<file path="src/rtl/cpu_types_pkg.sv">
// ---------------------------------------------------------------------------
// cpu_types_pkg
// Shared types and helpers for the instruction cache.
//   icache_state_t : controller states (IDLE waits for lookups, FILL streams
//                    a missing block in from memory)
//   log2ceil       : ceiling log2 used to size address fields
//   wordBits       : width of the word-offset field for a block size
//   indexBits      : width of the set-index field for a set count
//   tagBits        : width of the tag left over from a 32-bit byte address
// ---------------------------------------------------------------------------
package cpu_types_pkg;

    typedef enum logic {
        IDLE = 1'b0,
        FILL = 1'b1
    } icache_state_t;

    // Smallest r with (1 << r) >= n; returns 0 for n <= 1.
    function automatic int log2ceil(input int n);
        int r;
        r = 0;
        for (int i = 0; i < 31; i++) begin
            if ((1 << i) < n) begin
                r = i + 1;
            end
        end
        return r;
    endfunction

    function automatic int wordBits(input int words);
        return log2ceil(words);
    endfunction

    function automatic int indexBits(input int nsets);
        return log2ceil(nsets);
    endfunction

    // Two byte-offset bits are always dropped before the word offset.
    function automatic int tagBits(input int nsets, input int words);
        return 30 - log2ceil(words) - log2ceil(nsets);
    endfunction

endpackage

</file>
<file path="src/rtl/icache_satcnt.sv">
// ---------------------------------------------------------------------------
// icache_satcnt
// Up-counter that sticks at its all-ones value instead of wrapping.
//   CLK   : clock, counts on rising edge
//   RST   : asynchronous active-high reset, clears the count
//   inc   : count one event this cycle
//   count : current value
// ---------------------------------------------------------------------------
module icache_satcnt #(
    parameter int WIDTH = 32
) (
    input  logic             CLK,
    input  logic             RST,
    input  logic             inc,
    output logic [WIDTH-1:0] count
);

    // Increment only while headroom remains so the count pins at all-ones.
    always_ff @(posedge CLK or posedge RST) begin
        if (RST) begin
            count <= '0;
        end else if (inc && (count != '1)) begin
            count <= count + 1'b1;
        end
    end

endmodule

</file>
<file path="src/rtl/icache_param.sv">
// ---------------------------------------------------------------------------
// icache_param
// Direct-mapped, blocking instruction cache with a whole-cache invalidate.
//   CLK, RST           : clock and asynchronous active-high reset
//   imemREN, imemaddr  : datapath fetch request and byte address
//   ihit, imemload     : same-cycle hit indication and instruction word
//   iREN, iaddr        : memory read request and word address during a fill
//   iwait, iload       : memory busy flag and returned read data
//   inval              : one-cycle pulse clearing every valid bit
//   hit_cnt, miss_cnt  : saturating hit / miss statistics
// ---------------------------------------------------------------------------
module icache_param
    import cpu_types_pkg::*;
#(
    parameter int NSETS = 16,
    parameter int WORDS = 2
) (
    input  logic        CLK,
    input  logic        RST,
    input  logic        imemREN,
    input  logic [31:0] imemaddr,
    output logic        ihit,
    output logic [31:0] imemload,
    output logic        iREN,
    output logic [31:0] iaddr,
    input  logic        iwait,
    input  logic [31:0] iload,
    input  logic        inval,
    output logic [31:0] hit_cnt,
    output logic [31:0] miss_cnt
);

    localparam int WB   = wordBits(WORDS);
    localparam int IB   = indexBits(NSETS);
    localparam int TB   = tagBits(NSETS, WORDS);
    localparam int CW   = (WB == 0) ? 1 : WB;
    localparam int OFS  = 2 + WB;
    localparam int TOFS = 2 + WB + IB;

    icache_state_t  state;
    logic [CW-1:0]  fillCnt;
    logic [NSETS-1:0] validBits;
    logic [TB-1:0]  tagArr  [NSETS];
    logic [31:0]    dataArr [NSETS][WORDS];

    logic [IB-1:0]  missIndex;
    logic [TB-1:0]  missTag;

    logic [CW-1:0]  reqWord;
    logic [IB-1:0]  reqIndex;
    logic [TB-1:0]  reqTag;
    logic           tagMatch;
    logic           lookupHit;
    logic           lookupMiss;
    logic           fillBeat;
    logic           fillDone;

    // Fields are extracted with shifts so a one-word block (no word offset)
    // needs no zero-width slice.
    assign reqWord  = CW'((imemaddr >> 2) & 32'(WORDS - 1));
    assign reqIndex = IB'(imemaddr >> OFS);
    assign reqTag   = TB'(imemaddr >> TOFS);

    // Lookups only happen in IDLE; an inval in the same cycle still sees the
    // old contents because the valid bits only clear at the edge.
    assign tagMatch   = validBits[reqIndex] && (tagArr[reqIndex] == reqTag);
    assign lookupHit  = (state == IDLE) && imemREN && tagMatch;
    assign lookupMiss = (state == IDLE) && imemREN && !tagMatch;
    assign ihit       = lookupHit;
    assign imemload   = lookupHit ? dataArr[reqIndex][reqWord] : 32'd0;

    // Memory side is driven straight from the state register, so an async
    // reset drops iREN without waiting for an edge.
    assign fillBeat = (state == FILL) && !iwait;
    assign fillDone = fillBeat && (fillCnt == CW'(WORDS - 1));
    assign iREN     = (state == FILL);
    assign iaddr    = (state == FILL) ?
                      ((32'(missTag) << TOFS) | (32'(missIndex) << OFS) |
                       (32'(fillCnt) << 2)) : 32'd0;

    // Controller: inval beats everything, including a fill finishing in the
    // same cycle, so an abandoned set never becomes valid.
    always_ff @(posedge CLK or posedge RST) begin
        if (RST) begin
            state     <= IDLE;
            fillCnt   <= '0;
            validBits <= '0;
        end else if (inval) begin
            state     <= IDLE;
            fillCnt   <= '0;
            validBits <= '0;
        end else begin
            case (state)
                IDLE: begin
                    if (lookupMiss) begin
                        state   <= FILL;
                        fillCnt <= '0;
                    end
                end
                FILL: begin
                    if (fillBeat) begin
                        fillCnt <= fillCnt + 1'b1;
                    end
                    if (fillDone) begin
                        validBits[missIndex] <= 1'b1;
                        state                <= IDLE;
                    end
                end
                default: begin
                    state <= IDLE;
                end
            endcase
        end
    end

    // Storage and the latched miss address carry no reset; the valid bits
    // alone decide whether their contents mean anything.
    always_ff @(posedge CLK) begin
        if (lookupMiss) begin
            missIndex <= reqIndex;
            missTag   <= reqTag;
        end
        if (fillBeat && !inval) begin
            dataArr[missIndex][fillCnt] <= iload;
            if (fillDone) begin
                tagArr[missIndex] <= missTag;
            end
        end
    end

    icache_satcnt #(.WIDTH(32)) uHitCnt (
        .CLK   (CLK),
        .RST   (RST),
        .inc   (lookupHit),
        .count (hit_cnt)
    );

    icache_satcnt #(.WIDTH(32)) uMissCnt (
        .CLK   (CLK),
        .RST   (RST),
        .inc   (lookupMiss),
        .count (miss_cnt)
    );

endmodule

</file>
<file path="config.mk">
export PLATFORM = ihp-sg13g2
export DESIGN_NAME = icache_param
export DESIGN_NICKNAME = d
export VERILOG_FILES = /design/src/rtl/cpu_types_pkg.sv /design/src/rtl/icache_satcnt.sv /design/src/rtl/icache_param.sv
export SDC_FILE = /design/constraint.sdc
export NUM_CORES = 1
export LEC_CHECK = 0
export BUFFER_PORTS_ARGS = -buffer_cell sg13g2_buf_2
export CORE_ASPECT_RATIO = 1.2
export CORE_MARGIN = 20
export CORE_UTILIZATION = 45
export DETAILED_ROUTE_END_ITERATION = 10
export PLACE_DENSITY = 0.68
export SYNTH_ARGS = -nofsm -noshare
export SYNTH_HDL_FRONTEND = slang
export SYNTH_HIERARCHICAL = 1
export SYNTH_SLANG_ARGS = --single-unit
</file>
<file path="constraint.sdc">
create_clock -name CLK -period 3.1 [get_ports CLK]
set_input_delay 0.31 -clock CLK [delete_from_list [all_inputs] [get_ports CLK]]
set_output_delay 0.31 -clock CLK [all_outputs]
set_load 0.01 [all_outputs]
</file>
# Yosys cells after proc, flatten, opt, wreduce, memory -nomap -nowiden
# Memory sizes are Yosys's and may differ from the RTL's.
# Index checks and enable logic that the tools add are counted.
# op_classes
reduce_logical	18
shift	0
n_div	0
muxes	27
multipliers	0
order_cmp	6
bitwise	6
n_addsub	3
n_eq_ne	5
# op_table
cell	n
2-to-1 mux 32 bit	6
adder 32 x 1 -> 32 bit, second input constant	2
2-to-1 mux 64 bit	1
!= test 32 bit, second input constant	2
2-to-1 mux 16 bit	3
demux 32 bit (select 1 bit)	1
bitwise OR 32 x 3 -> 32 bit	1
bitwise OR 32 x 7 -> 32 bit	1
equality test 25 bit	1
bitwise OR 16 bit	1
2-to-1 mux 1 bit	12
logical AND 1 bit	11
< comparator 4 x 5 -> 1 bit, second input constant	2
!= test 3 x 2 -> 1 bit, second input constant	2
binary-select mux 1 bit (select 4 bit)	1
demux 1 bit (select 4 bit)	1
greater-or-equal comparator 2 bit, second input constant	2
greater-or-equal comparator 4 x 1 -> 1 bit, second input constant	1
inverter 1 -> 2 bit	2
case mux 1 bit (2 select lines)	2
AND reduction 2 bit	2
nonzero test 2 bit	2
zero test 1 bit	3
< comparator 2 x 1 -> 1 bit, second input constant	1
other kinds (2)	2
# totals
out_inout_bits	130
ramBits	1424
mem_count	2
wordCells	74
latch_bits	0
input_bits	69
ff_bits	111
rom_bits	0
# mem_list
memory	depth	width	read_ports	rd_ports_with_merged_regs	write_ports	line	rtl
dataArr	16	64	1	0	1	icache_param.sv:44	logic [31:0] dataArr [NSETS][WORDS];
tagArr	16	25	1	0	1	icache_param.sv:43	logic [TB-1:0] tagArr [NSETS];

# Logic depth before layout (Yosys ltp)
# Gate-level depths: netlist of run 1.
# depth
depth_word	8
ltp_mapped	20
depth_no_buf	14

# Modules after synthesis
# The synthesis of run 1 kept the hierarchy.
# modules_own_cells
mod	n_inst	area_per_inst_um2	cells_per_inst
icache_param	1	124048.6	4268
icache_satcnt	2	2732.5	145

# Least setup slack after synthesis of run 1
# Ideal clock, no wire load.
# synth_path
path_kind	input port to flip-flop
from	input imemaddr[5]
to	register uHitCnt.count[29]
cell_stages	18
arrival_time_ps	2654
t_required_ps	2978
path_slack_ps	324
path_buffers	4
cell_sequence	buf_16 buf_16 mux4_1 mux2_1 xnor2_1 a21oi_2 nor4_2 and4_1 and4_1 nand3_1 buf_4 buf_8 inv_1 nand4_1 nor2_1 nand3_1 nor3_1 mux2_1
# synth_between
elab_chain_cells	5
word_cells_on_any_way	7
# synth_rtl
element	line	rtl
start: declaration	icache_param.sv:21	input logic [31:0] imemaddr,
memory read (16 x 25 bit) or binary-select mux 1 bit (select 4 bit) (tied branches)	--	
equality test 25 bit or 2-to-1 mux 1 bit (tied branches)	icache_param.sv:66	assign tagMatch = validBits[reqIndex] && (tagArr[reqIndex] == reqTag);
logical AND 1 bit (*)	icache_param.sv:66	
logical AND 1 bit (*)	icache_param.sv:67	assign lookupHit = (state == IDLE) && imemREN && tagMatch;
net ihit	icache_param.sv:22	output logic ihit,
logical AND 1 bit (*)	icache_satcnt.sv:22	end else if (inc && (count != '1)) begin
end signal: assignment	icache_satcnt.sv:23	count <= count + 1'b1;
end: declaration	icache_satcnt.sv:15	output logic [WIDTH-1:0] count
# Mark *: on every way through the listed nets, which the timed path passes. The rest lies on a longest branch. The select of a mux whose other input is x is not followed.
# A chain may end at the register's enable or synchronous reset.

# Worst setup path in the final report of run 1
# layout_path
from	input imemaddr[5]
to	output imemload[27]
# layout_between
elab_chain_cells	5
word_cells_on_any_way	11
# layout_rtl
element	line	rtl
memory read (16 x 25 bit), or another cell as far along	--	
equality test 25 bit, or another cell as far along	icache_param.sv:66	
logical AND 1 bit or 2-to-1 mux 32 bit (tied branches)	icache_param.sv:66, icache_param.sv:70	
logical AND 1 bit or 2-to-1 mux 32 bit (tied branches)	icache_param.sv:67, icache_param.sv:70	
2-to-1 mux 32 bit (*)	icache_param.sv:70	assign imemload = lookupHit ? dataArr[reqIndex][reqWord] : 32'd0;
end: declaration	icache_param.sv:23	output logic [31:0] imemload,
# Every way passes the cells marked *; elsewhere a longest branch is shown, timed or not. The select of a mux whose other input is x is not followed.

==> results by group, run 1 <==
Drt
  • Metal4 routed wirelength: around 2900 um
  • DR pass1 iterations: 5
  • Final wirelength: about 250000 um
  • Metal2 wire length: between 100000 and 150000 um
  • Iter 0 DRT Violations: roughly 1700
  • Via density: 6.07
  • DRC errors left: 0
  • Routed wl Metal3: between 100000 and 150000 um
  • Antenna Nets Post-Route: 0
  • Routed via count: between 40000 and 50000
  • Avg WL per Cell: 37.3 um

Setup path
  • Worst EP arrival: 2.65 ns
  • Critical path class: input port to output port
  • Max Fanout on Critical Path: 8
  • Worst Setup End Kind: output port
  • CP Launch Type: input port
  • CP required: 2.79 ns

Die
  • Die footprint: between 300000 and 400000 um2
  • Rows: 154
  • CORE AREA: 285000 um2
  • Die Width: approximately 530 um
  • IO Pins: slightly below 200
  • Tapcells: 0
  • Height of the chip: 628 um
  • Starting Density: 45.5%

Timing
  • Pins over their slew limit: 0
  • Minimum clock period: 2.96 ns
  • Slew HR: a little under 70%
  • Final hold vios: 0
  • Fin crit share: 95.5%
  • Slew of the pin with the lowest slew margin: approximately 0.8 ns
  • Final setup viols: 0
  • Max frequency: between 300 and 400 MHz
  • Worst Skew: around 0.015 ns
  • Pins over their fanout limit: 1
  • Fin Setup TNS: 0 ns
  • RSZ-0062 raised after global routing: yes
  • Setup ws final: about 0.14 ns

Power
  • Internal: around 42 mW
  • Switching Share: about 16%
  • Clock share of power: 34.9%
  • Sw power: 7.74 mW
  • Worst vdd ir: just over 5 mV
  • Pwr Density: between 300 and 400 nW/um2
  • Leak pwr: slightly above 9000 nW
  • Final Power: just under 50 mW
  • Combinational Power Share: ~6%
  • Flop pwr share: between 50% and 60%

Finish
  • Design Area, Final: around 150000 um2
  • Non-filler instance count after layout: approximately 6700
  • Fillers: 14144
  • # nets final: about 6800
  • Area growth, synth to finish: 19.4%
  • Commonest cells after routing, fill and taps aside: dfrbpq_1 (1533), mux2_1 (1516), tiehi (1453)
  • Fraction of layout cells with a size suffix above 1: approximately a tenth
  • Most common cell after layout, fill and taps aside: dfrbpq_1

Hold path
  • HP Class: input port to flop

Logic synthesis
  • Mapped Avg Cell Area: between 20 and 30 um2
  • Post-Synthesis Cells: 4558
  • Synth Register Bits: roughly 1500
  • Top_reg_cell synth: dfrbpq_1
  • Post-synthesis sequential area ratio: approximately 58%
  • Post-synthesis cell type count: 42
  • Yosys warning count: 5
  • Mapped Area: 130000 um2

Clocking
  • Root Driver: buf_16
  • CTS clk-pin slew, worst paths: around 0.020 ns
  • CTS H-tree lvls: 5
  • Worst-Skew Late Latency: 0.45 ns
  • Clock sinks: ~1500
  • CTS tree: done
  • Maximum buffer depth of the clock tree: 4
  • CTS Buf Count: around 240

Place
  • DP Cell Count: ~6400
  • Half-perimeter wire length after placement: 185000 um
  • Number of buffers added on ports: 194
  • Dpl cell area: 143000 um2
  • Pre-CTS setup slack: -0.270 ns
  • RePlAce Congestion: 0.475

Global routing
  • GRT overflow: 0
  • Initial antenna violation count: 1
  • Total GRT Usage: 9.56%
  • Largest net degree at the start of global routing: 17
  • First-pass GRT wire length: around 370000 um
  • Vias in the first global route: 44902

Status
  • Run status: finished with violations
  • Failing checks: fanout limit

Job
  • Max-cap viol count: 0
[final cells by class]
cell class	instances	area (um2)	area share (%)
sequential	1535	75200	48.6
antenna	2	10.9	0.00704
multi-input combinational	2476	48900	31.6
tie	1455	10600	6.83
clock buffer	241	10900	7.07
inverter	39	221	0.143
timing repair buffer	956	8820	5.70
clock inverter	1	5.44	0.00352
[state kept, by name (all words and copies together) (netlist names)]
register,count
missIndex,4
tagArr,400
iREN,1
validBits,16
fillCnt,1
uMissCnt/count,32
dataArr,1024
missTag,25
uHitCnt/count,32
[final timing paths]
| path | end | start | slack [ns] | cells after the start |
|---|---|---|---|---|
| worst max-delay path | imemload[27] | imemaddr[5] | 0.14 | 11 |
| worst min-delay path | dataArr[12][2] | iload[2] | 0.12 | 2 |
| min in group asynchronous | uMissCnt/count[30] | RST | 0.21 | 2 |
| worst min register to register | uHitCnt/count[10] | uHitCnt/count[10] | 0.29 | 1 |
| max in group asynchronous | uMissCnt/count[20] | RST | 2.07 | 5 |
| worst max register to register | uHitCnt/count[15] | tagArr[10][15] | 0.35 | 17 |
[metal layers]
| layer | track usage (%) | up-vias | part of all wire, % |
|---|---|---|---|
| Metal1 | - | 21235 | - |
| Metal2 | 23.0 | 19087 | 54 |
| Metal3 | 15.7 | 360 | 45 |
| Metal4 | 0.124 | 5 | 1.1 |
| Metal5 | 0 | - | 0.018 |
[critical path: stages]
cell and delay (ns):
buf_2 0.14, buf_2 0.19, buf_2 0.20, buf_1 0.32
buf_1 0.37, buf_1 0.32, mux4_1 0.31, mux4_1 0.21
nand2_1 0.08, a21oi_2 0.10, buf_2 0.10
[cell usage after synthesis (13+ instances only)]
cell type	number	area [um2]
nand2_1	99	719
mux4_1	415	15800
nand2b_1	22	200
a21o_1	13	165
inv_1	36	196
nand3_1	39	354
buf_8	23	543
dfrbpq_1	1535	75200
nor3_1	25	227
buf_4	21	305
o21ai_1	22	200
nor2_1	44	319
mux2_1	1516	27500
a21oi_1	36	327
xor2_1	23	334
xnor2_1	54	784
nand4_1	26	283
buf_2	132	1200
buf_1	311	2260
buf_16	19	862
a21oi_2	29	421
nor2b_1	14	127
and2_1	42	381
[power by group through the flow]
stage | Sequential (mW) | Combinational, mW | Clock (mW)
floorplan | 29.2 | 2.39 | 0
global placement | 29.4 | 2.87 | 0
detailed placement | 29.5 | 2.90 | 0
CTS | 29.3 | 2.96 | 17.4
global route | 29.4 | 3.21 | 18.1
finish | 29.3 | 2.97 | 17.3
[cell families (layout without fill, tap and decap cells)]
family,after synthesis,after routing,synth area share (%)
DFF,1535,1535,58.1
buffers and inverters,545,1237,4.16
other,2,1457,0.0112
muxes,1932,1932,33.5
xor gates and xnor gates,77,77,0.863
and+or+nand+nor,362,362,2.54
AOI/OAI and AO/OA,105,105,0.903
[per-stage QoR]
stage	util [%]	hold slack (ns)
finish	54.3	0.120
global route	54.3	0.00371
CTS	54.2	0.00190
detailed placement	50.2	0.283
global placement	50.1	0.284
floorplan	-	0.277
[timing repair]
| item | CTS | global route |
|---|---|---|
| resized for setup | 15 | 22 |
| hold buffers | 42 | 2 |
| pin swaps | 1 | 5 |
| endpoints found under the hold margin | 75 | 5 |
| setup endpoints to repair | 24 | 25 |
| setup buffers | 0 | 9 |
No activity file was read; power rests on OpenSTA's default activity.
==> run 2, diff against run 1 <==
==> constraint.sdc (replaced) <==
create_clock -name CLK -period 3.5 [get_ports CLK]
set_input_delay 0.35 -clock CLK [delete_from_list [all_inputs] [get_ports CLK]]
set_output_delay 0.35 -clock CLK [all_outputs]
set_load 0.01 [all_outputs]
==> run 2 against run 1 <==
  * The run still ends with fanout limit unresolved
  * Critical path depth rose by 6
  * Worst hold slack improved by 0.0057 ns
  * Flip-flop and latch count did not move
  * Power fell by 11%
  * Setup slack improved by 0.057 ns
  * Clock-buffer cell count did not move
  * Via count fell by 0.58%
  * Wire length rose by 0.70%
  * Clock power fell by 12%
  * Final area fell by 1.1%
  * Sequential power fell by 12%
  * Register-to-register slack improved by 0.33 ns
  * Critical path type unchanged
==> results by group, run 2 (synthesis gave the netlist of run 1 again) <==
Clocking
  • Root Driver: buf_16
  • Worst-Skew Late Latency: 0.45 ns
  • Setup bufs post-CTS: 0
  • CTS clk-pin slew, worst paths: about 0.020 ns
  • CTS H-tree lvls: 5
  • CTS tree: done
  • Maximum buffer depth of the clock tree: 4
  • CTS Buf Count: between 200 and 250
  • Clock sinks: 1535

Power
  • Pwr Density: 287 nW/um2
  • Leak pwr: 9330 nW
  • Worst vdd ir: about 7.4 mV

Timing
  • RSZ-0062 raised after global routing: no
  • Minimum clock period: 3.30 ns
  • Slew of the pin with the lowest slew margin: 0.972 ns
  • Fin crit share: a little over nine tenths
  • Fin Hold WS: approximately 0.13 ns
  • Max frequency: ~300 MHz
  • Final setup viols: 0
  • Pins over their slew limit: 0
  • Slew HR: roughly 60%
  • Final hold vios: 0
  • Pins over their fanout limit: 1
  • Worst Skew: between 0.01 and 0.015 ns
  • Fin Setup TNS: 0 ns
  • Setup ws final: around 0.2 ns

Drt
  • DR pass1 iterations: 4
  • DRC errors left: 0
  • Avg WL per Cell: 38.2 um
  • Routed via count: between 40000 and 50000
  • Final wirelength: approximately 250000 um
  • Antenna Nets Post-Route: 0
  • Iter 0 DRT Violations: 1703
  • Via density: approximately 6

Global routing
  • Total GRT Usage: under 10%
  • Metal3 Track Usage GR: between 10% and 20%
  • Largest net degree at the start of global routing: 17
  • Global-route Metal4 utilization: 0%
  • Initial antenna violation count: 1
  • GRT overflow: 0
  • GRT busiest layer: Metal2
  • Routing usage on Metal2: roughly 23%
  • Vias in the first global route: 44699
  • First-pass GRT wire length: 367000 um

Finish
  • # nets final: between 6000 and 7000
  • Diode count: 0
  • Layout Utilization: 53.7%
  • Fillers: approximately 14000
  • Largest register by flop count: dataArr
  • Commonest cells after routing, fill and taps aside: dfrbpq_1 (1535), mux2_1 (1516), tiehi (1453)
  • Registers with the most flip-flops: dataArr (1024), tagArr (400)
  • Max reg flops: roughly 1000
  • Most common cell after layout, fill and taps aside: dfrbpq_1
  • Area of the multi-input gates: roughly 49000 um2
  • Area growth, synth to finish: 18.1%
  • Design Area, Final: about 150000 um2
  • Fraction of layout cells with a size suffix above 1: ~9.2%
  • Area occupied by registers: 75200 um2

Setup path
  • CP max stage cell: buf_1
  • CP Launch Type: input port
  • Worst Setup End Kind: output port
  • Max incr delay on CP: between 0.2 and 0.25 ns
  • CP required: 3.15 ns
  • Max Fanout on Critical Path: 8
  • Worst EP arrival: 2.95 ns
  • Critical path cell sequence: buf_2 > buf_1 > buf_1 > mux2_1 > or2_1 > nand4_1 > buf_1 > a21oi_2 > a21oi_2 > nor4_2 > and4_1 > nand3_1 > buf_4 > buf_4 > buf_4 > a21oi_2 > buf_2
  • Critical path class: input port to output port

Job
  • Max-cap viol count: 0

Die
  • Tapcells: 0
  • Starting Density: a little under half
  • Die footprint: around 330000 um2
  • Die Width: ~530 um
  • Height of the chip: 628 um
  • Rows: 154
  • IO Pins: ~200
  • CORE AREA: 285000 um2

Hold path
  • HP Class: input port to flop

Place
  • Pre-CTS setup slack: 0.0240 ns
  • Dpl cell area: about 140000 um2
  • Half-perimeter wire length after placement: 186000 um
  • Number of buffers added on ports: 194
  • RePlAce Congestion: ~0.48

Status
  • Run status: finished with violations
  • Failing checks: fanout limit
[run 2: changes by cell type in the layout (fill, tap and decap cells not counted), sizes merged]
cell | previous run | this run
antennanp | 2 | 0
buf | 1153 | 1087
dlygate4sd3 | 44 | 7
[run 2: worst paths after layout]
kind | cells after the start | slack [ns] | to | from
max | 17 | 0.20 | imemload[30] | imemaddr[4]
min | 2 | 0.13 | missTag[16] | imemaddr[23]
max reg2reg | 16 | 0.68 | uHitCnt/count[23] | tagArr[11][15]
min reg2reg | 1 | 0.29 | uHitCnt/count[10] | uHitCnt/count[10]
max in group asynchronous | 5 | 2.43 | uMissCnt/count[14] | RST
min in group asynchronous | 2 | 0.24 | uHitCnt/count[2] | RST
[run 2: cell type report]
type	instances	share of cell area (%)
Clock buffer	241	7.15
Tie cell	1455	6.90
Sequential cell	1535	49.2
Multi-Input combinational cell	2476	32.0
Inverter	39	0.145
Clock inverter	1	0.00356
Timing Repair Buffer	853	4.66
[run 2: stage by stage]
step                cells  total power [mW]
floorplan            6011              28.0
global placement     6351              28.6
detailed placement   6351              28.7
CTS                  6600              43.9
global route         6600              44.8
finish               6600              43.8
[run 2: timing repair]
item                                    4_1_cts  5_1_grt
endpoints found under the setup margin        2       13
resized for setup                             1        6
hold buffers                                  7        0
endpoints found under the hold margin        10        0
pin swaps                                     0        1
[run 2: metal layers]
| metal | vias up | wire length (um) |
|---|---|---|
| Metal2 | 19090 | 135000 |
| Metal4 | 7 | 2600 |
| Metal5 | - | 52 |
| Metal3 | 359 | 115000 |
| Metal1 | 20996 | - |
[run 2: power breakdown]
| part | internal (mW) | switching, mW |
|---|---|---|
| combinational | 1.49 | 1.10 |
| sequential | 25.4 | 0.472 |
| clock | 10.0 | 5.32 |
[run 2: critical path: cells and delay by family]
family	cells	cell delay, ns
compound gates	3	0.32
buf+inv	8	1.34
mux	1	0.15
simple gates	5	0.75
==> run 3, diff against run 2 <==
--- a/config.mk
+++ b/config.mk
@@ -5,6 +5,7 @@
 export SDC_FILE = /design/constraint.sdc
 export NUM_CORES = 1
 export LEC_CHECK = 0
+export ABC_AREA = 1
 export BUFFER_PORTS_ARGS = -buffer_cell sg13g2_buf_2
 export CORE_ASPECT_RATIO = 1.2
 export CORE_MARGIN = 20
==> run 3 against run 2 <==
  * The run still ends with fanout limit unresolved
  * Clock skew rose by 0.0033 ns
  * Setup slack improved by 0.068 ns
  * Combinational power increased by 21%
  * Sequential power is essentially flat
  * Area after synthesis grew 6.7%
  * Utilization decreased by 0.11 points
  * Register-to-register slack worse by 0.17 ns
  * Sequential share of layout area shrank 3.0 points
  * Flip-flop and latch count did not move
  * Critical endpoint is now imemload[25]
==> results by group, run 3 <==
Finish
  • Commonest cells after routing, fill and taps aside: nand2_1 (1999), o21ai_1 (1628), dfrbpq_1 (1535)
  • Largest register by flop count: dataArr
  • Diode count: 0
  • Registers with the most flip-flops: dataArr (1024), tagArr (400)
  • # nets final: approximately 11000
  • Area growth, synth to finish: 17.8%
  • Fraction of layout cells with a size suffix above 1: 5.43%
  • Most common cell after layout, fill and taps aside: nand2_1
  • Max reg flops: about 1000

Global routing
  • Global-route Metal4 utilization: 0.557%
  • First-pass GRT wire length: 468000 um
  • Vias in the first global route: roughly 65000
  • Total GRT Usage: 11.1%
  • Initial antenna violation count: 4
  • GRT busiest layer: Metal2
  • GRT overflow: 0
  • Routing usage on Metal2: between 20% and 30%
  • Largest net degree at the start of global routing: 17
  • Metal3 Track Usage GR: between 10% and 20%

Clocking
  • CTS H-tree lvls: 5
  • CTS Buf Count: approximately 240
  • Worst-Skew Late Latency: about 0.46 ns
  • CTS tree: done
  • Maximum buffer depth of the clock tree: 4
  • CTS clk-pin slew, worst paths: 0.02 ns
  • Root Driver: buf_16
  • Clock sinks: roughly 1500

Logic synthesis
  • Commonest cells in the netlist: nand2_1 (1999), o21ai_1 (1628), dfrbpq_1 (1535)
  • Yosys top cell by area: dfrbpq_1
  • Post-Synthesis Cells: approximately 9000
  • Synth Register Bits: between 1500 and 2000
  • Post-synthesis sequential area ratio: between 50 and 60%
  • Mapped Area: around 140000 um2
  • Yosys warning count: 5
  • Post-synthesis cell type count: 35
  • Mapped Avg Cell Area: 15.6 um2
  • Synth area leaders: dfrbpq_1 (54%), o21ai_1 (11%), nand2_1 (10%)
  • Cell with the most instances after synthesis: nand2_1
  • Top_reg_cell synth: dfrbpq_1
  • Top cell type's share of synthesized area: a little over half

Setup path
  • CP max stage cell: nand3_1
  • Critical path cell sequence: buf_2 > buf_8 > buf_4 > buf_2 > buf_1 > nor2_1 > nor2_1 > nand2_1 > nand3_1 > nand3_1 > nand2_1 > nand2_1 > nand2_1 > nand2_1 > nor2_1 > nand2_1 > nor2_2 > nand3_1 > buf_8 > buf_2 > buf_4 > a21oi_2 > buf_2
  • Worst EP arrival: 2.89 ns
  • Critical path class: input port to output port
  • CP Launch Type: input port
  • CP required: roughly 3.2 ns
  • Max Fanout on Critical Path: 8
  • Worst Setup End Kind: output port
  • Max incr delay on CP: ~0.24 ns
  • Reg2reg path depth: 16
  • CP most frequent cell: nand2_1

Timing
  • Setup ws final: 0.264 ns
  • Minimum clock period: 3.24 ns
  • RSZ-0062 raised after global routing: no
  • Max frequency: slightly above 300 MHz
  • Fin crit share: just over 90%
  • Slew HR: ~67%
  • Worst Skew: 0.0178 ns
  • Final hold vios: 0
  • Pins over their fanout limit: 1
  • Slew of the pin with the lowest slew margin: between 0.8 and 0.9 ns
  • Fin Setup TNS: 0 ns
  • Pins over their slew limit: 0
  • Final setup viols: 0

Drt
  • Routed via count: 66046
  • Antenna Nets Post-Route: 0
  • Via density: a little under 6
  • Avg WL per Cell: 28.0 um
  • Final wirelength: between 300000 and 400000 um
  • DR pass1 iterations: 5
  • DRC errors left: 0
  • Iter 0 DRT Violations: 3779

Die
  • CORE AREA: 304000 um2
  • IO Pins: 199
  • Starting Density: a little under half
  • Die footprint: 353000 um2
  • Height of the chip: 647 um
  • Die Width: approximately 550 um
  • Tapcells: 0
  • Rows: about 160

Status
  • Run status: finished with violations
  • Failing checks: fanout limit

Place
  • Half-perimeter wire length after placement: around 240000 um
  • RePlAce Congestion: 0.493
  • Pre-CTS setup slack: just under 0.08 ns
  • Number of buffers added on ports: slightly below 200

Power
  • Worst vdd ir: 24.2 mV
  • Leak pwr: between 9000 and 10000 nW
  • Pwr Density: around 270 nW/um2

Hold path
  • Hold path cells: 3
  • HP Class: input port to flop

Job
  • Max-cap viol count: 0
-- run 3: critical path: cells and delay by family --
family                 cells  cell delay (ns)
buffers and inverters      9             1.24
AND/OR/NAND/NOR           13             1.17
AO/OA/AOI/OAI              1             0.11
-- run 3: what timing repair did --
item | CTS | global route
resized for setup | 0 | 8
setup endpoints to repair | 0 | 15
hold buffers | 12 | 0
hold endpoints to repair | 12 | 0
setup buffers | 0 | 1
-- run 3: through the flow --
step	util (%)	instances	hold WS [ns]	power, mW	cell area [um2]
after global placement	49.9	10932	0.275	29.3	152000
after global routing	53.6	11188	0.00478	45.9	163000
final	53.6	11188	0.123	44.7	163000
after detailed placement	49.9	10933	0.278	29.4	152000
after CTS	53.6	11187	0.00312	44.7	163000
after floorplan	-	10309	0.266	28.6	149000
-- run 3: final cells by class --
cell class,count,area [um2]
fillers,17058,141000
flip-flops and latches,1535,75200
multi-input cells,6150,52800
repair buffers,1441,11300
clock buffers,241,10900
tie cells,1455,10600
inverters,365,2010
clock inverters,1,5.44
-- run 3: per-layer routing --
layer | share of wire, % | wire length, um
Metal5 | 0.015 | 48
Metal4 | 4.9 | 15200
Metal3 | 43 | 133000
Metal2 | 53 | 164000
-- run 3: kinds of logic after synthesis --
group / synth area share [%]
AND/OR/NAND/NOR: 24.7
flip-flops: 54.4
AO/OA/AOI/OAI: 13.2
other: 0.0105
XOR/XNOR: 0.326
buffers and inverters: 7.35
-- run 3: path summary, 6_finish.rpt --
| check | from | to | slack (ns) |
|---|---|---|---|
| max | imemaddr[5] | imemload[25] | 0.26 |
| min | imemaddr[12] | missTag[5] | 0.12 |
| max reg2reg | uHitCnt/count[0] | uHitCnt/count[0] | 0.51 |
| min reg2reg | dataArr[15][12] | dataArr[15][12] | 0.28 |
| max in group asynchronous | RST | uHitCnt/count[1] | 2.38 |
| min in group asynchronous | RST | uHitCnt/count[20] | 0.32 |
-- run 3: report_power, final --
group          internal (mW)  switching [mW]  total (mW)
Clock                   10.0            5.34        15.4
Combinational           1.20            1.93        3.14
Sequential              25.7           0.490        26.2
